This design was run with a modified .lib file in place of the original IHP SG13G2 PDK's. Gate delays, capacitances and power were changed (see the excerpt below), so these are not the results of the original IHP SG13G2. The PDK's .lef, .gds and wire RC files are unchanged.

<file path="src/rtl/mano_seq_ctrl.sv">
// mano_seq_ctrl -- timing and control sequencer for the Mano basic computer.
//
// Holds the sequence counter SC and decodes it into one-hot timing signals,
// latches the opcode and indirect bit from the instruction register and
// decodes the opcode one-hot, and reports which instruction phase the
// machine is in.
//
// Optional feature macro: MANO_INTR_EN
//   defined   -> interrupt-cycle flip-flop R, INTR phase and intr_ack built
//   undefined -> r_flag/intr_ack stay 0, ien/irq ignored, phase never INTR
//
// Parameters
//   SC_W      sequence counter width
//   T_STATES  number of timing states (4 .. 2**SC_W); SC counts modulo this
//   OP_W      opcode width; d_onehot is 2**OP_W wide
//
// Ports
//   clk, rst        rising-edge clock, asynchronous active-high reset
//   sc_en, sc_clr   increment / clear SC (clear wins)
//   ir_ld, ir_in    latch {I, opcode} from the instruction register
//   ien, irq        interrupt enable and request (level)
//   t_onehot        bit k high when SC == k
//   d_onehot        bit k high when latched opcode == k
//   i_bit           latched indirect bit
//   sc_val          current SC value
//   phase           0 FETCH, 1 DECODE, 2 EXEC, 3 INTR
//   r_flag          interrupt-cycle flip-flop R
//   intr_ack        one-cycle pulse after the interrupt cycle completes
//   sc_ovf          sticky: SC wrapped past T_STATES-1
module mano_seq_ctrl #(
  parameter int SC_W     = 4,
  parameter int T_STATES = 16,
  parameter int OP_W     = 3
) (
  input  logic                   clk,
  input  logic                   rst,
  input  logic                   sc_en,
  input  logic                   sc_clr,
  input  logic                   ir_ld,
  input  logic [OP_W:0]          ir_in,
  input  logic                   ien,
  input  logic                   irq,
  output logic [T_STATES-1:0]    t_onehot,
  output logic [(1<<OP_W)-1:0]   d_onehot,
  output logic                   i_bit,
  output logic [SC_W-1:0]        sc_val,
  output logic [1:0]             phase,
  output logic                   r_flag,
  output logic                   intr_ack,
  output logic                   sc_ovf
);

  localparam int D_W = 1 << OP_W;
  localparam logic [SC_W-1:0] SC_LAST = SC_W'(T_STATES - 1);
  localparam logic [SC_W-1:0] SC_T1   = SC_W'(1);
  localparam logic [SC_W-1:0] SC_T2   = SC_W'(2);
  localparam logic [SC_W-1:0] SC_T3   = SC_W'(3);

  typedef enum logic [1:0] {
    PH_FETCH  = 2'd0,
    PH_DECODE = 2'd1,
    PH_EXEC   = 2'd2,
    PH_INTR   = 2'd3
  } phase_t;

  logic [SC_W-1:0] sc_reg, sc_next;
  logic [OP_W-1:0] op_reg;
  logic            i_reg;
  logic            r_reg, r_next;
  logic            ack_reg, ack_next;
  logic            ovf_reg, ovf_next;
  logic            intr_done;
  logic            r_set;
  phase_t          phase_cur;

`ifdef MANO_INTR_EN
  // The interrupt cycle is T0..T2; advancing out of T2 ends it.
  assign intr_done = r_reg && (sc_reg == SC_T2) && sc_en;
  // Only armed during execute (T3 and later) so the current instruction's
  // own sc_clr still lands before the interrupt cycle starts at T0.
  assign r_set     = !r_reg && (sc_reg >= SC_T3) && ien && irq && sc_en;
`else
  logic unused_intr_inputs;
  assign unused_intr_inputs = ien ^ irq;
  assign intr_done = 1'b0;
  assign r_set     = 1'b0;
`endif

  always_comb begin
    sc_next  = sc_reg;
    ovf_next = ovf_reg;
    r_next   = r_reg;
    ack_next = intr_done;

    if (intr_done) begin
      sc_next = '0;
    end else if (sc_clr) begin
      sc_next = '0;
    end else if (sc_en && (sc_reg == SC_LAST)) begin
      // Wrap is modulo T_STATES, not the natural 2**SC_W roll-over.
      sc_next  = '0;
      ovf_next = 1'b1;
    end else if (sc_en) begin
      sc_next = sc_reg + 1'b1;
    end

    // Set and completion are mutually exclusive (sc >= 3 vs sc == 2).
    if (r_set) begin
      r_next = 1'b1;
    end else if (intr_done) begin
      r_next = 1'b0;
    end
  end

  always_ff @(posedge clk or posedge rst) begin
    if (rst) begin
      sc_reg  <= '0;
      op_reg  <= '0;
      i_reg   <= 1'b0;
      r_reg   <= 1'b0;
      ack_reg <= 1'b0;
      ovf_reg <= 1'b0;
    end else begin
      sc_reg  <= sc_next;
      r_reg   <= r_next;
      ack_reg <= ack_next;
      ovf_reg <= ovf_next;
      if (ir_ld) begin
        op_reg <= ir_in[OP_W-1:0];
        i_reg  <= ir_in[OP_W];
      end
    end
  end

  always_comb begin
    phase_cur = PH_EXEC;
    if (r_reg) begin
      phase_cur = PH_INTR;
    end else if (sc_reg <= SC_T1) begin
      phase_cur = PH_FETCH;
    end else if (sc_reg == SC_T2) begin
      phase_cur = PH_DECODE;
    end
  end

  genvar gi;
  generate
    for (gi = 0; gi < T_STATES; gi++) begin : g_t_dec
      assign t_onehot[gi] = (sc_reg == SC_W'(gi));
    end
    for (gi = 0; gi < D_W; gi++) begin : g_d_dec
      assign d_onehot[gi] = (op_reg == OP_W'(gi));
    end
  endgenerate

  assign i_bit    = i_reg;
  assign sc_val   = sc_reg;
  assign phase    = phase_cur;
  assign r_flag   = r_reg;
  assign intr_ack = ack_reg;
  assign sc_ovf   = ovf_reg;

endmodule

</file>
<file path="config.mk">
export PLATFORM = ihp-sg13g2
export DESIGN_NAME = mano_seq_ctrl
export DESIGN_NICKNAME = d
export VERILOG_FILES = /design/src/rtl/mano_seq_ctrl.sv
export SDC_FILE = /design/constraint.sdc
export NUM_CORES = 1
export LEC_CHECK = 0
export BUFFER_PORTS_ARGS = -buffer_cell sg13g2_buf_2
export CELL_PAD_IN_SITES_DETAIL_PLACEMENT = 0
export CELL_PAD_IN_SITES_GLOBAL_PLACEMENT = 1
export CORE_AREA = 20 20 83 86
export CTS_CLUSTER_DIAMETER = 120
export DETAILED_ROUTE_END_ITERATION = 8
export DIE_AREA = 0 0 103 106
export LIB_FILES = /design/modified/sg13g2_stdcell_typ_1p20V_25C.lib
export PLACE_DENSITY = 0.82
export REMOVE_ABC_BUFFERS = 1
export SLEW_MARGIN = 40
export SYNTH_ARGS = -nofsm -noshare
export SYNTH_HDL_FRONTEND = slang
export SYNTH_SLANG_ARGS = --single-unit
export TNS_END_PERCENT = 30
</file>
<file path="constraint.sdc">
create_clock -name clk -period 0.9 [get_ports clk]
set_input_delay 0.09 -clock clk [delete_from_list [all_inputs] [get_ports clk]]
set_output_delay 0.09 -clock clk [all_outputs]
set_load 0.02 [all_outputs]
</file>
<file path="ihp-sg13g2_excerpts/config.mk">
# Excerpt of ihp-sg13g2/config.mk
# A value set with ?= is a default, which the design's own settings replace.
export DONT_USE_CELLS += \
sg13g2_lgcp_1 \
sg13g2_sighold \
sg13g2_slgcp_1 \
sg13g2_dfrbp_2
export IO_PLACER_V ?= Metal2
export IO_PLACER_H ?= Metal3
export MIN_ROUTING_LAYER    ?= Metal2
export MAX_ROUTING_LAYER    ?= Metal5
</file>
<file path="ihp-sg13g2_excerpts/tech.lef">
# Excerpt of ihp-sg13g2/lef/sg13g2_tech.lef
LAYER Metal2
  TYPE ROUTING ;
  DIRECTION VERTICAL ;
  PITCH 0.48 ;
  WIDTH 0.20 ;
END Metal2
LAYER Metal3
  TYPE ROUTING ;
  DIRECTION HORIZONTAL ;
  PITCH 0.42 ;
  WIDTH 0.20 ;
END Metal3
LAYER Metal4
  TYPE ROUTING ;
  DIRECTION VERTICAL ;
  PITCH 0.48 ;
  WIDTH 0.20 ;
END Metal4
LAYER Metal5
  TYPE ROUTING ;
  DIRECTION HORIZONTAL ;
  PITCH 0.42 ;
  WIDTH 0.20 ;
END Metal5
# Excerpt of ihp-sg13g2/lef/sg13g2_stdcell.lef
SITE CoreSite
  CLASS CORE ;
  SIZE 0.48 BY 3.78 ;
END CoreSite
</file>
<file path="ihp-sg13g2_excerpts/setRC.tcl">
# Excerpt of ihp-sg13g2/setRC.tcl
# kohm/um and pF/um, for estimates until the routed wires are extracted.
set_layer_rc -layer Metal2 -resistance 2.53519E-03 -capacitance 1.69121E-04
set_layer_rc -layer Metal3 -resistance 1.54329E-03 -capacitance 1.82832E-04
set_layer_rc -layer Metal4 -resistance 6.31424E-04 -capacitance 1.66454E-04
set_layer_rc -layer Metal5 -resistance 6.84051E-04 -capacitance 8.57431E-05
set_wire_rc -signal -resistance 2.07259E-03 -capacitance 1.73072E-04
set_wire_rc -clock -resistance 2.48603E-03 -capacitance 1.44812E-04
</file>
<file path="ihp-sg13g2_excerpts/modified/cells.lib">
/* Modified .lib (not the original IHP SG13G2 values) */
/* Excerpt of the modified library that the flow read. Cells: for some kinds of gate, the type with
   the most total area after synthesis of the first run. Some cells of the worst setup path after
   synthesis of the first run are included. Some of that path's arcs have their delay table, with
   only the index points near the path's slews and loads. Further tables are examples, with their
   first few index points only. Everything else is left out. */
/* /design/modified/sg13g2_stdcell_typ_1p20V_25C.lib (modified) */
library (sg13g2_stdcell_typ_1p20V_25C) {
  delay_model : table_lookup;
  capacitive_load_unit (1,pf);
  leakage_power_unit : "1pW";
  time_unit : "1ns";
  voltage_unit : "1V";
  input_threshold_pct_fall : 50;
  input_threshold_pct_rise : 50;
  nom_voltage : 1.2;
  output_threshold_pct_fall : 50;
  output_threshold_pct_rise : 50;
  slew_lower_threshold_pct_fall : 20;
  slew_lower_threshold_pct_rise : 20;
  slew_upper_threshold_pct_fall : 80;
  slew_upper_threshold_pct_rise : 80;
  power_lut_template (POWER_7x7ds1) {
    variable_1 : input_transition_time;
    variable_2 : total_output_net_capacitance;
  }
  lu_table_template (TIMING_DELAY_7x7ds1) {
    variable_1 : input_net_transition;
    variable_2 : total_output_net_capacitance;
  }
  power_lut_template (passive_POWER_7x1ds1) {
    variable_1 : input_transition_time;
  }
  cell (sg13g2_a21o_1) {
    area : 12.7008;
    cell_leakage_power : 87.0628;
    pin (X) {
      direction : "output";
      function : "((A1*A2)+B1)";
      max_capacitance : 0.3;
      timing () {
        related_pin : "A1";
        timing_sense : positive_unate;
        timing_type : combinational;
        cell_rise (TIMING_DELAY_7x7ds1) {
          index_1 ("0.0186, 0.0966, 0.174");
          index_2 ("0.001, 0.0234, 0.039");
          values ( \
            "0.0718841, 0.134799, 0.173971", \
            "0.103812, 0.166839, 0.205991", \
            "0.12644, 0.190465, 0.229648" \
          );
        }
      }
    }
    pin (A1) {
      direction : "input";
      capacitance : 0.00339697;
    }
    pin (A2) {
      direction : "input";
      capacitance : 0.00350918;
    }
    pin (B1) {
      direction : "input";
      capacitance : 0.00328954;
    }
  }
  cell (sg13g2_buf_8) {
    area : 23.5872;
    cell_leakage_power : 484.883;
    pin (X) {
      direction : "output";
      function : "A";
      max_capacitance : 2.4;
      timing () {
        related_pin : "A";
        timing_sense : positive_unate;
        timing_type : combinational;
        cell_rise (TIMING_DELAY_7x7ds1) {
          index_1 ("0.0966, 0.174, 0.3294");
          index_2 ("0.001, 0.1872, 0.312");
          values ( \
            "0.0768164, 0.13751, 0.173359", \
            "0.0969863, 0.15929, 0.195062", \
            "0.126152, 0.192115, 0.227598" \
          );
        }
      }
    }
    pin (A) {
      direction : "input";
      capacitance : 0.010022;
    }
  }
  cell (sg13g2_dfrbpq_1) {
    area : 48.9888;
    cell_leakage_power : 357.361;
    pin (Q) {
      direction : "output";
      function : "IQ";
      max_capacitance : 0.3;
      timing () {
        related_pin : "CLK";
        timing_sense : non_unate;
        timing_type : rising_edge;
        cell_rise (TIMING_DELAY_7x7ds1) {
          index_1 ("0.0186, 0.0966");
          index_2 ("0.001, 0.0234, 0.039, 0.0648");
          values ( \
            "0.135991, 0.192754, 0.230439, 0.292966", \
            "0.168678, 0.225941, 0.263727, 0.325942" \
          );
        }
      }
    }
    pin (CLK) {
      direction : "input";
      capacitance : 0.00279738;
      internal_power () {
        rise_power (passive_POWER_7x1ds1) {
          index_1 ("0.0186, 0.0966");
          values ( \
            "0.0111573, 0.0107671" \
          );
        }
      }
    }
    pin (D) {
      direction : "input";
      capacitance : 0.00143382;
    }
    pin (RESET_B) {
      direction : "input";
      capacitance : 0.00513753;
    }
    ff (IQ,IQN) {
      clear : "RESET_B'";
      clocked_on : "CLK";
      next_state : "D";
    }
  }
  cell (sg13g2_inv_1) {
    area : 5.4432;
    cell_leakage_power : 28.9815;
    pin (Y) {
      direction : "output";
      function : "!(A)";
      max_capacitance : 0.3;
      timing () {
        related_pin : "A";
        timing_sense : negative_unate;
        timing_type : combinational;
        cell_rise (TIMING_DELAY_7x7ds1) {
          index_1 ("0.0186, 0.0966, 0.174");
          index_2 ("0.001, 0.0234, 0.039");
          values ( \
            "0.01748, 0.0721624, 0.108916", \
            "0.0338584, 0.108272, 0.146491", \
            "0.0420404, 0.136876, 0.179551" \
          );
        }
      }
    }
    pin (A) {
      direction : "input";
      capacitance : 0.00266673;
    }
  }
  cell (sg13g2_mux2_1) {
    area : 18.144;
    cell_leakage_power : 169.974;
    pin (X) {
      direction : "output";
      function : "(!S*A0)+(S*A1)";
      max_capacitance : 0.3;
      timing () {
        related_pin : "A0";
        timing_sense : positive_unate;
        timing_type : combinational;
        cell_rise (TIMING_DELAY_7x7ds1) {
          index_1 ("0.0186, 0.0966, 0.174");
          index_2 ("0.001, 0.0234");
          values ( \
            "0.0583219, 0.110455", \
            "0.0845385, 0.136917", \
            "0.102379, 0.155416" \
          );
        }
      }
    }
    pin (A0) {
      direction : "input";
      capacitance : 0.00375374;
    }
    pin (A1) {
      direction : "input";
      capacitance : 0.00389422;
    }
    pin (S) {
      direction : "input";
      capacitance : 0.00681792;
    }
  }
  cell (sg13g2_nand2_1) {
    area : 7.2576;
    cell_leakage_power : 58.4968;
    pin (Y) {
      direction : "output";
      function : "!(A*B)";
      max_capacitance : 0.3;
      internal_power () {
        related_pin : "B";
        rise_power (POWER_7x7ds1) {
          index_1 ("0.0186, 0.0966");
          index_2 ("0.001, 0.0234, 0.039");
          values ( \
            "0.00151534, 0.00162995, 0.00161078", \
            "0.00139683, 0.0015242, 0.00152824" \
          );
        }
      }
    }
    pin (A) {
      direction : "input";
      capacitance : 0.00328996;
    }
    pin (B) {
      direction : "input";
      capacitance : 0.00339506;
    }
  }
  cell (sg13g2_nand2b_1) {
    area : 9.072;
    pin (Y) {
      direction : "output";
      function : "!(!A_N*B)";
      max_capacitance : 0.3;
      timing () {
        related_pin : "B";
        timing_sense : negative_unate;
        timing_type : combinational;
        cell_fall (TIMING_DELAY_7x7ds1) {
          index_1 ("0.0186, 0.0966, 0.174");
          index_2 ("0.001, 0.0234, 0.039");
          values ( \
            "0.0291487, 0.10203, 0.151276", \
            "0.0471002, 0.129334, 0.179292", \
            "0.0580779, 0.1531, 0.205548" \
          );
        }
      }
    }
    pin (A_N) {
      direction : "input";
      capacitance : 0.00255609;
    }
    pin (B) {
      direction : "input";
      capacitance : 0.00344892;
    }
  }
  cell (sg13g2_nor2_1) {
    area : 7.2576;
    cell_leakage_power : 53.9003;
    pin (Y) {
      direction : "output";
      function : "!(A+B)";
      max_capacitance : 0.3;
      internal_power () {
        related_pin : "B";
        rise_power (POWER_7x7ds1) {
          index_1 ("0.0186, 0.0966");
          index_2 ("0.001, 0.0234");
          values ( \
            "0.00201821, 0.00239569", \
            "0.00194284, 0.00216684" \
          );
        }
      }
    }
    pin (A) {
      direction : "input";
      capacitance : 0.0026758;
    }
    pin (B) {
      direction : "input";
      capacitance : 0.00256877;
    }
  }
  cell (sg13g2_nor3_1) {
    area : 9.072;
    pin (Y) {
      direction : "output";
      function : "!(A+B+C)";
      max_capacitance : 0.3;
      timing () {
        related_pin : "C";
        timing_sense : negative_unate;
        timing_type : combinational;
        cell_rise (TIMING_DELAY_7x7ds1) {
          index_1 ("0.0186, 0.0966");
          index_2 ("0.001, 0.0234");
          values ( \
            "0.0456251, 0.212399", \
            "0.0663402, 0.236816" \
          );
        }
      }
    }
    pin (A) {
      direction : "input";
      capacitance : 0.00264966;
    }
    pin (B) {
      direction : "input";
      capacitance : 0.00265959;
    }
    pin (C) {
      direction : "input";
      capacitance : 0.00255091;
    }
  }
  cell (sg13g2_o21ai_1) {
    area : 9.072;
    cell_leakage_power : 46.8568;
    pin (Y) {
      direction : "output";
      function : "!((A1+A2)*B1)";
      max_capacitance : 0.3;
      timing () {
        related_pin : "A1";
        timing_sense : negative_unate;
        timing_type : combinational;
        cell_rise (TIMING_DELAY_7x7ds1) {
          index_1 ("0.0186, 0.0966");
          index_2 ("0.001, 0.0234, 0.039");
          values ( \
            "0.0641678, 0.214682, 0.317745", \
            "0.0915344, 0.245791, 0.349125" \
          );
        }
      }
    }
    pin (A1) {
      direction : "input";
      capacitance : 0.00340527;
    }
    pin (A2) {
      direction : "input";
      capacitance : 0.00337401;
    }
    pin (B1) {
      direction : "input";
      capacitance : 0.00324173;
    }
  }
  cell (sg13g2_or2_1) {
    area : 9.072;
    cell_leakage_power : 85.0223;
    pin (X) {
      direction : "output";
      function : "(A+B)";
      max_capacitance : 0.3;
      timing () {
        related_pin : "A";
        timing_sense : positive_unate;
        timing_type : combinational;
        cell_rise (TIMING_DELAY_7x7ds1) {
          index_1 ("0.0186, 0.0966, 0.174");
          index_2 ("0.001, 0.0234");
          values ( \
            "0.0597487, 0.129681", \
            "0.0991422, 0.16963", \
            "0.124547, 0.195956" \
          );
        }
      }
    }
    pin (A) {
      direction : "input";
      capacitance : 0.00224656;
    }
    pin (B) {
      direction : "input";
      capacitance : 0.00209038;
    }
  }
  cell (sg13g2_tielo) {
    area : 7.2576;
    cell_leakage_power : 22.5607;
    pin (L_LO) {
      direction : "output";
      function : "0";
    }
  }
  cell (sg13g2_xor2_1) {
    area : 14.5152;
    cell_leakage_power : 68.3823;
    pin (X) {
      direction : "output";
      function : "(A^B)";
      max_capacitance : 0.3;
      timing () {
        related_pin : "A";
        timing_sense : non_unate;
        timing_type : combinational;
        cell_rise (TIMING_DELAY_7x7ds1) {
          index_1 ("0.0186, 0.0966");
          index_2 ("0.001, 0.0234, 0.039");
          values ( \
            "0.0692969, 0.224987, 0.331619", \
            "0.103061, 0.264045, 0.371024" \
          );
        }
      }
    }
    pin (A) {
      direction : "input";
      capacitance : 0.0052282;
    }
    pin (B) {
      direction : "input";
      capacitance : 0.00467341;
    }
  }
}
</file>
(results with the modified .lib)
The excerpt's cells in the synthesized netlist of the first run
cells by type
  cell type                     number  total area (µm²)
  dfrbpq_1                      9       440.9
  nor2_1                        15      108.9
  nor3_1                        12      108.9
  nand2_1                       7       50.8
  buf_8                         2       47.2
  xor2_1                        3       43.5
  nand2b_1                      4       36.3
  o21ai_1                       3       27.2
  a21o_1                        2       25.4
  inv_1                         4       21.8
  mux2_1                        1       18.1
  or2_1                         1       9.1
  tielo                         1       7.3
  types not in the excerpt (6)  8       76.2
  all cells                     72      1,021.5

Cell delays on the worst setup path before layout of the first run
Ideal clock, no wire load.

start of the path
  path type = reg-to-output
  launch clock arrival = 0.0000 ns

arc by arc
  cell type  arc       edges         input transition (ns)  output load (pF)  arc delay (ns)
  dfrbpq_1   CLK -> Q  rise -> rise  0.0000                 0.0335            0.2093
  buf_8      A -> X    rise -> rise  0.1250                 0.0319            0.0944
  nand2b_1   B -> Y    rise -> fall  0.0279                 0.0104            0.0623
  nor3_1     C -> Y    fall -> rise  0.0582                 0.0227            0.2194
  buf_1      A -> X    rise -> rise  0.2622                 0.0200            0.1464

end of the path
  arrival = 0.7318 ns
  data required time = 0.8100 ns
  path slack = 0.0782 ns

(results with the modified .lib)
==> results of run 1 <==
[power by group through the flow]
| stage | clock network, uW | logic [uW] | registers [uW] |
|---|---|---|---|
| 2_1_floorplan | 0 | 78.0 | 606 |
| 3_3_place_gp | 0 | 187 | 595 |
| 3_5_place_dp | 0 | 188 | 596 |
| 4_1_cts | 217 | 189 | 589 |
| 5_1_grt | 239 | 201 | 591 |
| 6_report | 213 | 185 | 590 |
[routing by layer]
metal / vias to the layer above / wire (um)
Metal5: - / 0
Metal4: 0 / 0
Metal3: 0 / 1150
Metal2: 249 / 1570
Metal1: 327 / -
[metrics by stage]
step / hold slack (ns) / cell area, sq um / total power [uW]
finish: 0.0713 / 1400 / 988
global route: 0.0715 / 1400 / 1030
CTS: 0.0770 / 1400 / 994
detailed placement: 0.216 / 1360 / 784
global placement: 0.214 / 1360 / 782
floorplan: 0.137 / 960 / 684
[how the worst max path moves through the flow]
| stage | start | end | slack (ns) | cells past startpoint |
|---|---|---|---|---|
| CTS | sc_val[2]$_DFFE_PP0P_ | phase[1] | 0.07 | 4 |
| finish | sc_val[2]$_DFFE_PP0P_ | phase[1] | 0.08 | 4 |
| floorplan | sc_val[1]$_DFFE_PP0P_ | phase[0] | 0.1 | 2 |
| detailed placement | sc_val[0]$_DFFE_PP0P_ | sc_val[3]$_DFFE_PP0P_ | 0.15 | 4 |
| global placement | sc_val[0]$_DFFE_PP0P_ | sc_val[3]$_DFFE_PP0P_ | 0.17 | 4 |
| global route | sc_val[2]$_DFFE_PP0P_ | phase[1] | 0.03 | 4 |
[worst register-to-register path: stages (launching register included)]
cell,delay (ns)
dfrbpq_1,0.21
buf_1,0.15
nand4_1,0.11
xor2_1,0.13
nor2_1,0.05
[logic make-up after synthesis]
group | Yosys count | share of synthesized area
xor gates and xnor gates | 4 | 0.0568
DFF | 9 | 0.432
AOI/OAI and AO/OA | 5 | 0.0515
muxes | 1 | 0.0178
buffers and inverters | 9 | 0.0888
and+or+nand+nor | 43 | 0.346
other | 1 | 0.00710
[cell usage after synthesis (all sizes together)]
cell and count:
mux2 1, nand4 1, nor2 15, a21o 2, nand2 7, nand2b 4
dfrbpq 9, xnor2 1, o21ai 3, xor2 3, nor4 1, or2 1
buf 5, tielo 1, nor2b 1, inv 4, nand3 1, nor3 12
[final cells by class]
type	count	area (sq um)
Fill cell	263	2380
Multi-Input combinational cell	53	483
Sequential cell	9	441
Timing Repair Buffer	45	399
Clock buffer	4	36.3
Inverter	4	21.8
Tie cell	2	14.5
==> key figures, run 1 <==
Status
  – Outcome: finished, final reports clean

Setup path
  – CP max stage delay: between 0.15 and 0.2 ns
  – Arrival @ worst endpoint: 0.73 ns
  – Endpoint type of the worst setup path: output port
  – Cell count of the worst reg-to-reg path: 4
  – Cells along the critical path: buf_1 -> or2_1 -> a21o_1 -> buf_2
  – R2R Setup Slk: 0.14 ns
  – WP buf/inv: 2
  – R2r endpoint: sc_val[3]$_DFFE_PP0P_
  – Startpoint types: flop
  – Reg-to-Reg Start: sc_val[0]$_DFFE_PP0P_
  – Largest delay share family, worst path: flip-flops
  – Crit Path Class: reg2out
  – Worst path slowest cell: dfrbpq_1
  – Crit Path Max Fanout: 6
  – Required time worst endpoint: ~0.81 ns

Timing
  – Slew Limit Fails: 0
  – Max Clk Rate: between 1000 and 1500 MHz
  – Final setup fails: 0
  – Max-fanout violation count: 0
  – Worst-case clock skew: a little under 0.005 ns
  – Tmin final: ~0.82 ns
  – Relative slew margins: 0.925
  – RSZ-0062 raised after global routing: false
  – Setup TNS Final: 0 ns
  – Final Cycle Share: 0.913
  – Setup ws final: just under 0.08 ns
  – Measured slew at the worst slew-check pin: ~0.19 ns
  – Final number of hold-violating endpoints: 0

Job
  – Number of max-cap violations: 0

Cells and area
  – Share of layout cells above drive strength 1: 0.376
  – Most frequent cells in the layout: 44 x buf_2, 15 x nor2_1, 12 x nor3_1, 9 x dfrbpq_1, 7 x nand2_1
  – Synth-to-Final Area Change: 36.6%
  – Final core utilization: 0.370
  – Layout Nets: approximately 130
  – Antenna Cells: 0
  – Most common cell after layout, fill and taps aside: buf_2
  – Max FFs per register: 4
  – Number of non-filler instances in the completed layout: 117

Synth
  – Top post-synthesis cells by area: dfrbpq_1 43%, nor2_1 11%, nor3_1 11%, nand2_1 5.0%, buf_8 4.6%
  – Top cell type's share of synthesized area: 0.432
  – Mean area per synthesized cell: between 10 and 15 sq um
  – Netlist cell types: 19
  – Syn Inst Count: 72
  – Synth Warn #: 1
  – Synthesis-stage register bit count: 9
  – Synth area leader: dfrbpq_1
  – Post-synthesis sequential area ratio: 0.432
  – Synthesized area: 0.00102 sq mm

Global route
  – GRT Max-Usage Layer: Metal2
  – Grt Metal4 use: 0
  – Global-route wire length before repair: around 4000 um
  – Number of global-route vias before repair: just over 600
  – Initial antenna violation count: 0
  – Metal2 usage: 0.0915
  – Metal3 usage: 0.0497
  – Largest net degree at the start of global routing: 9
  – GRT Resource Usage Total: 0.0337
  – Total gr overflow: 0

Min path
  – Worst hold path endpoint: sc_val[0]$_DFFE_PP0P_
  – WHS Path Cells: 2
  – Type of the most critical hold path: in2reg
  – Min-Delay Startpoint: sc_clr

Power and ir drop
  – Switching share of total power: 0.213
  – Pwr/cell area: 708 mW/mm^2
  – Worst ir drop on vdd: about 0.0053 V
  – Combinational power share: 0.188
  – P_int: just under 800 uW
  – Seq pwr share: 0.597
  – Psw: between 200 and 250 uW
  – Clock group share of total power: 0.216
  – Leakage power: approximately 0.065 uW

Placed design
  – DP HPWL: between 2000 and 2500 um
  – Routability congestion estimate from global placement: approximately 0.52
  – Port bufs: 40
  – Dpl cells: 113
  – Dpl ws: 0.153 ns

Floorplanning
  – Core Box Area: between 0.003 and 0.004 sq mm
  – # Taps: 0
  – Die span in y: 106 um
  – I/O pins: 45
  – Initial core utilization: 0.271
  – Row Count: 16
  – Chip width: ~100 um
  – Die Area: between 0.01 and 0.015 sq mm

Routing
  – Pre-Repair DR Iteration Count: 2
  – Drt via density: between 4 and 5
  – Drt initial violations: 40
  – Drt drc: 0
  – WL/cell: between 20 and 25 um
  – Routed vias: roughly 580
  – Total Routed Length: 2720 um
  – DRT antenna net count: 0

Clocking
  – CTS Root Buffer Type: buf_2
  – Num CTS Buffers: 3
  – CTS clk-pin slew, worst paths: approximately 0.05 ns
  – H-tree Lvls: 1
  – Clock Path Buffers: 2
  – Post-CTS Setup Inserts: 0
  – Worst skew pair latency: between 0.1 and 0.15 ns
  – Sink Count: 9
  – Cts hold-fix bufs: 0
  – PostCTS Resize Cnt: 0
  – CTS tree: built
(Power assumes the default switching activity.)
==> inputs of run 2 (changes only) <==
--- a/config.mk
+++ b/config.mk
@@ -5,15 +5,15 @@
 export SDC_FILE = /design/constraint.sdc
 export NUM_CORES = 1
 export LEC_CHECK = 0
-export BUFFER_PORTS_ARGS = -buffer_cell sg13g2_buf_2
 export CELL_PAD_IN_SITES_DETAIL_PLACEMENT = 0
 export CELL_PAD_IN_SITES_GLOBAL_PLACEMENT = 1
 export CORE_AREA = 20 20 83 86
 export CTS_CLUSTER_DIAMETER = 120
 export DETAILED_ROUTE_END_ITERATION = 8
 export DIE_AREA = 0 0 103 106
+export DONT_BUFFER_PORTS = 1
 export LIB_FILES = /design/modified/sg13g2_stdcell_typ_1p20V_25C.lib
-export PLACE_DENSITY = 0.82
+export PLACE_DENSITY = 0.63
 export REMOVE_ABC_BUFFERS = 1
 export SLEW_MARGIN = 40
 export SYNTH_ARGS = -nofsm -noshare
(results with the modified .lib)
==> key figures, run 2 (same netlist as run 1, synthesis figures left out) <==
Status
  – Outcome: finished, final reports clean (unchanged)

Cells and area
  – Antenna Cells: 0 (unchanged)
  – Fin area: 0.00113 sq mm (was 0.00140 sq mm)
  – Layout filler cell count: 269 (was 263)
  – Most common cell after layout, fill and taps aside: nor2_1 (was buf_2)
  – Most frequent cells in the layout: 15 x nor2_1, 14 x buf_1, 12 x nor3_1, 8 x dfrbpq_1 (was 44 x buf_2, 15 x nor2_1, 12 x nor3_1, 9 x dfrbpq_1, 7 x nand2_1)
  – Layout Nets: 101 (was 129)
  – Max FFs per register: 4 (unchanged)
  – Area occupied by multi-input gates: 483 sq um (unchanged)
  – Synth-to-Final Area Change: 10.3% (was 36.6%)
  – Share of layout cells above drive strength 1: 0.0899 (was 0.376)
  – Register area: 443 sq um (was 441 sq um)

Routing
  – WL/cell: 27.3 um (was 23.2 um)
  – Pre-Repair DR Iteration Count: 3 (was 2)
  – Routed vias: 499 (was 576)
  – Drt via density: 5.61 (was 4.92)
  – Drt drc: 0 (unchanged)
  – DRT antenna net count: 0 (unchanged)
  – Total Routed Length: 2430 um (was 2720 um)
  – Drt initial violations: 25 (was 40)

Setup path
  – Stages on the worst setup path: 4 (unchanged)
  – Startpoint types: flop (unchanged)
  – Arrival @ worst endpoint: 0.74 ns (was 0.73 ns)
  – Endpoint type of the worst setup path: output port (unchanged)
  – WP buf/inv: 2 (unchanged)
  – Largest delay share family, worst path: buffers and inverters (was flip-flops)
  – Crit Path Class: reg2out (unchanged)
  – Cells along the critical path: buf_1 -> nand2b_1 -> nor3_1 -> buf_2 (was buf_1 -> or2_1 -> a21o_1 -> buf_2)
  – Cell count of the worst reg-to-reg path: 4 (unchanged)
  – Worst path slowest cell: dfrbpq_2 (was dfrbpq_1)
  – Worst setup path start: sc_val[0]$_DFFE_PP0P_ (was sc_val[2]$_DFFE_PP0P_)
  – CP max stage delay: 0.21 ns (was 0.19 ns)
  – Reg-to-Reg Start: sc_val[2]$_DFFE_PP0P_ (was sc_val[0]$_DFFE_PP0P_)
  – R2R Setup Slk: 0.18 ns (was 0.14 ns)
  – Required time worst endpoint: 0.81 ns (about the same)
  – Crit Path Max Fanout: 8 (was 6)

Floorplanning
  – I/O pins: 45 (unchanged)
  – Die Area: 0.0109 sq mm (unchanged)
  – # Taps: 0 (unchanged)
  – Initial core utilization: 0.271 (unchanged)
  – Chip width: 103 um (unchanged)
  – Core Box Area: 0.00377 sq mm (unchanged)
  – Row Count: 16 (unchanged)
  – Die span in y: 106 um (unchanged)

Timing
  – Final Cycle Share: 0.922 (was 0.913)
  – Relative slew margins: 0.894 (was 0.925)
  – Worst-case clock skew: 0.000142 ns (was 0.00481 ns)
  – Final setup fails: 0 (unchanged)
  – Worst hold slack: 0.0124 ns (was 0.0713 ns)
  – Tmin final: 0.830 ns (was 0.822 ns)
  – Setup TNS Final: 0 ns (unchanged)
  – Final number of hold-violating endpoints: 0 (unchanged)
  – Slew Limit Fails: 0 (unchanged)
  – Measured slew at the worst slew-check pin: 0.266 ns (was 0.188 ns)
  – RSZ-0062 raised after global routing: false (unchanged)
  – Max-fanout violation count: 0 (unchanged)
  – Max Clk Rate: 1200 MHz (was 1220 MHz)

Power and ir drop
  – Pwr/cell area: 820 mW/mm^2 (was 708 mW/mm^2)
  – Overall power: 924 uW (was 988 uW)
  – Leakage power: 0.0683 uW (was 0.0651 uW)
  – Worst ir drop on vdd: 0.00406 V (was 0.00535 V)

Placed design
  – Port bufs: 0 (was 40)
  – DP HPWL: 2110 um (was 2340 um)
  – Routability congestion estimate from global placement: 0.564 (was 0.521)
  – Post-place instance area: 0.00109 sq mm (was 0.00136 sq mm)

Global route
  – Global-route wire length before repair: 3510 um (was 3990 um)
  – Initial antenna violation count: 0 (unchanged)
  – Total gr overflow: 0 (unchanged)
  – Number of global-route vias before repair: 483 (was 609)
  – GRT Resource Usage Total: 0.0302 (was 0.0337)
  – Largest net degree at the start of global routing: 9 (unchanged)

Job
  – Number of max-cap violations: 0 (unchanged)

Min path
  – WHS Path Cells: 1 (was 2)
  – Min-Delay Startpoint: sc_clr (unchanged)
  – Type of the most critical hold path: in2reg (unchanged)

Clocking
  – CTS tree: built (unchanged)
  – CTS Root Buffer Type: buf_2 (unchanged)
  – Sink Count: 9 (unchanged)
  – Num CTS Buffers: 3 (unchanged)
  – Clock Path Buffers: 2 (unchanged)
  – Cts hold-fix bufs: 0 (unchanged)
  – Worst skew pair latency: 0.12 ns (was 0.13 ns)
  – CTS clk-pin slew, worst paths: 0.04 ns (was 0.05 ns)
  – H-tree Lvls: 1 (unchanged)
-- run 2: area by class of cell --
| type | count | area share |
|---|---|---|
| Inverter | 4 | 0.0193 |
| Tie cell | 2 | 0.0129 |
| Clock buffer | 4 | 0.0322 |
| Timing Repair Buffer | 17 | 0.114 |
| Multi-Input combinational cell | 53 | 0.428 |
| Sequential cell | 9 | 0.393 |
-- run 2: power by group --
| group | switching [uW] | internal, uW |
|---|---|---|
| Clock | 75.6 | 124 |
| Sequential | 25.0 | 573 |
| Combinational | 83.0 | 42.9 |
-- run 2: path summary, 6_finish.rpt --
check	endpoint
max	t_onehot[1]
min	sc_val[0]$_DFFE_PP0P_
max reg2reg	sc_val[3]$_DFFE_PP0P_
min reg2reg	sc_ovf$_DFFE_PP0P_
max in group asynchronous	sc_ovf$_DFFE_PP0P_
min in group asynchronous	i_bit$_DFFE_PP0P_
-- run 2: timing repair --
item,CTS,global route
gates resized for setup,0,2
endpoints found under the setup margin,0,5
setup buffers,0,0
-- run 2: per-stage QoR --
step	util	setup WS, ns	cells
5_1_grt	0.299	0.000897	89
2_1_floorplan	-	0.0960	68
4_1_cts	0.298	0.00396	89
6_report	0.299	0.0698	89
3_3_place_gp	0.288	0.172	85
3_5_place_dp	0.288	0.148	85
-- run 2: routing by layer --
metal	part of all wire	GRT usage	wire length (um)
Metal4	0	0	0
Metal2	0.52	0.0722	1260
Metal5	0	0	0
Metal3	0.48	0.0513	1180
==> inputs of run 3 (changes only) <==
==> constraint.sdc (replaced) <==
create_clock -name clk -period 0.85 [get_ports clk]
set_input_delay 0.085 -clock clk [delete_from_list [all_inputs] [get_ports clk]]
set_output_delay 0.085 -clock clk [all_outputs]
set_load 0.02 [all_outputs]
(results with the modified .lib)
==> key figures, run 3 (same netlist as run 1, synthesis figures left out) <==
Status
  – Outcome: finished, final reports clean (unchanged)

Placed design
  – Dpl cells: 84 (was 85)
  – Port bufs: 0 (unchanged)
  – Routability congestion estimate from global placement: 0.567 (was 0.564)
  – DP HPWL: 2080 um (was 2110 um)

Routing
  – Pre-Repair DR Iteration Count: 4 (was 3)
  – Drt via density: 5.49 (was 5.61)
  – Drt drc: 0 (unchanged)
  – Routed vias: 516 (was 499)
  – Total Routed Length: 2430 um (about the same)
  – DRT antenna net count: 0 (unchanged)
  – WL/cell: 25.8 um (was 27.3 um)
  – Drt initial violations: 9 (was 25)

Timing
  – Max-fanout violation count: 0 (unchanged)
  – Worst-case clock skew: 0.000103 ns (was 0.000142 ns)
  – Final setup fails: 0 (unchanged)
  – Measured slew at the worst slew-check pin: 0.280 ns (was 0.266 ns)
  – Max Clk Rate: 1260 MHz
  – Final number of hold-violating endpoints: 0 (unchanged)
  – RSZ-0062 raised after global routing: false (unchanged)
  – Final Cycle Share: 0.930
  – Tmin final: between 0.7 and 0.8 ns
  – Relative slew margins: 0.888 (was 0.894)
  – Slew Limit Fails: 0 (unchanged)
  – Setup TNS Final: 0 ns (unchanged)

Setup path
  – Crit Path Class: reg2out (unchanged)
  – Endpoint type of the worst setup path: output port (unchanged)
  – Startpoint types: flop (unchanged)
  – Arrival @ worst endpoint: 0.71 ns (was 0.74 ns)
  – Crit Path Max Fanout: 7 (was 8)
  – Required time worst endpoint: 0.76 ns (was 0.81 ns)

Cells and area
  – Layout filler cell count: 270 (was 269)
  – Area occupied by multi-input gates: 488 sq um (was 483 sq um)
  – Most common cell after layout, fill and taps aside: nor2_1 (unchanged)
  – Share of layout cells above drive strength 1: 0.149 (was 0.0899)
  – Synth-to-Final Area Change: 17.1% (was 10.3%)
  – Number of non-filler instances in the completed layout: 94 (was 89)
  – Most frequent cells in the layout: 15 x nor2_1, 14 x buf_1, 12 x nor3_1, 10 x buf_2, 7 x nand2_1 (was 15 x nor2_1, 14 x buf_1, 12 x nor3_1, 8 x dfrbpq_1)
  – Antenna Cells: 0 (unchanged)
  – Layout Nets: 106 (was 101)
  – Register area: 446 sq um (was 443 sq um)
  – Final core utilization: 0.317 (was 0.299)
  – Max FFs per register: 4 (unchanged)

Floorplanning
  – Die Area: 0.0109 sq mm (unchanged)
  – I/O pins: 45 (unchanged)
  – Chip width: 103 um (unchanged)
  – Die span in y: 106 um (unchanged)
  – Core Box Area: 0.00377 sq mm (unchanged)
  – Initial core utilization: 0.271 (unchanged)
  – Row Count: 16 (unchanged)
  – # Taps: 0 (unchanged)

Clocking
  – CTS Root Buffer Type: buf_2 (unchanged)
  – Clock Path Buffers: 2 (unchanged)
  – Sink Count: 9 (unchanged)
  – Num CTS Buffers: 3 (unchanged)
  – CTS tree: built (unchanged)
  – H-tree Lvls: 1 (unchanged)
  – CTS clk-pin slew, worst paths: 0.04 ns (about the same)
  – Worst skew pair latency: 0.12 ns (about the same)

Global route
  – Total gr overflow: 0 (unchanged)
  – Global-route wire length before repair: 3600 um (was 3510 um)
  – Initial antenna violation count: 0 (unchanged)
  – Largest net degree at the start of global routing: 9 (unchanged)
  – GRT Resource Usage Total: 0.0310 (was 0.0302)
  – Number of global-route vias before repair: 490 (was 483)

Power and ir drop
  – Leakage power: 0.0673 uW (was 0.0683 uW)
  – Worst ir drop on vdd: 0.00344 V (was 0.00406 V)
  – Pwr/cell area: 835 mW/mm^2 (was 820 mW/mm^2)

Job
  – Number of max-cap violations: 0 (unchanged)

Min path
  – Type of the most critical hold path: in2reg (unchanged)
run 3: cell count changes in the layout (fill, tap and decap cells not counted):
cell	previous run	this run
buf_2	7	10
dfrbpq_2	1	3
dfrbpq_1	8	6
dlygate4sd3_1	0	2
nand2b_2	0	1
nand2b_1	4	3
run 3: power breakdown:
| part | internal, uW | switching, uW |
|---|---|---|
| Sequential | 608 | 24.4 |
| Clock | 131 | 82.2 |
| Combinational | 61.6 | 91.2 |
| Total | 801 | 198 |
run 3: critical path, stage by stage, from the launching register on:
cell,delay (ns)
dfrbpq_2,0.19
buf_2,0.12
nand2b_1,0.09
nor3_1,0.09
buf_2,0.10
run 3: final timing paths:
kind,slack (ns),from,depth (start not counted),end
setup / recovery,0.06,sc_val[2]$_DFFE_PP0P_,4,t_onehot[4]
hold / removal,0.03,ir_ld,1,op_reg[0]$_DFFE_PP0P_
setup reg to reg,0.22,sc_val[0]$_DFFE_PP0P_,4,sc_val[3]$_DFFE_PP0P_
hold reg to reg,0.31,sc_ovf$_DFFE_PP0P_,1,sc_ovf$_DFFE_PP0P_
max in group asynchronous,0.54,rst,2,sc_ovf$_DFFE_PP0P_
min in group asynchronous,0.15,rst,1,i_bit$_DFFE_PP0P_
run 3: area by class of cell:
type                       instances  area share
timing repair buffer              22       0.158
tie                                2      0.0121
multi-input combinational         53       0.408
sequential                         9       0.373
inverter                           4      0.0182
clock buffer                       4      0.0303
run 3: timing repair:
action                                  4_1_cts  5_1_grt
gates cloned                                  0        0
pin swaps                                     0        0
gates resized for setup                       1        7
hold endpoints to repair                      0        3
hold buffers                                  0        2
setup buffers                                 0        4
endpoints found under the setup margin        2        8
run 3: metrics by stage:
stage	area [sq um]	total power, uW	hold WS (ns)	setup slack, ns
final	1200	999	0.0252	0.0591
after global routing	1200	1040	0.0194	0.00912
after CTS	1120	982	0.00253	0.00953
after detailed placement	1080	769	0.136	0.133
after global placement	1080	769	0.138	0.134
after floorplan	960	725	0.132	0.0510
run 3: metal layers:
layer   global-route usage  up-vias  routed length [um]
Metal5                   0        -                   0
Metal4                   0        0                   3
Metal3              0.0523        2                1180
Metal2              0.0749      234                1240
Metal1                   -      280                   -
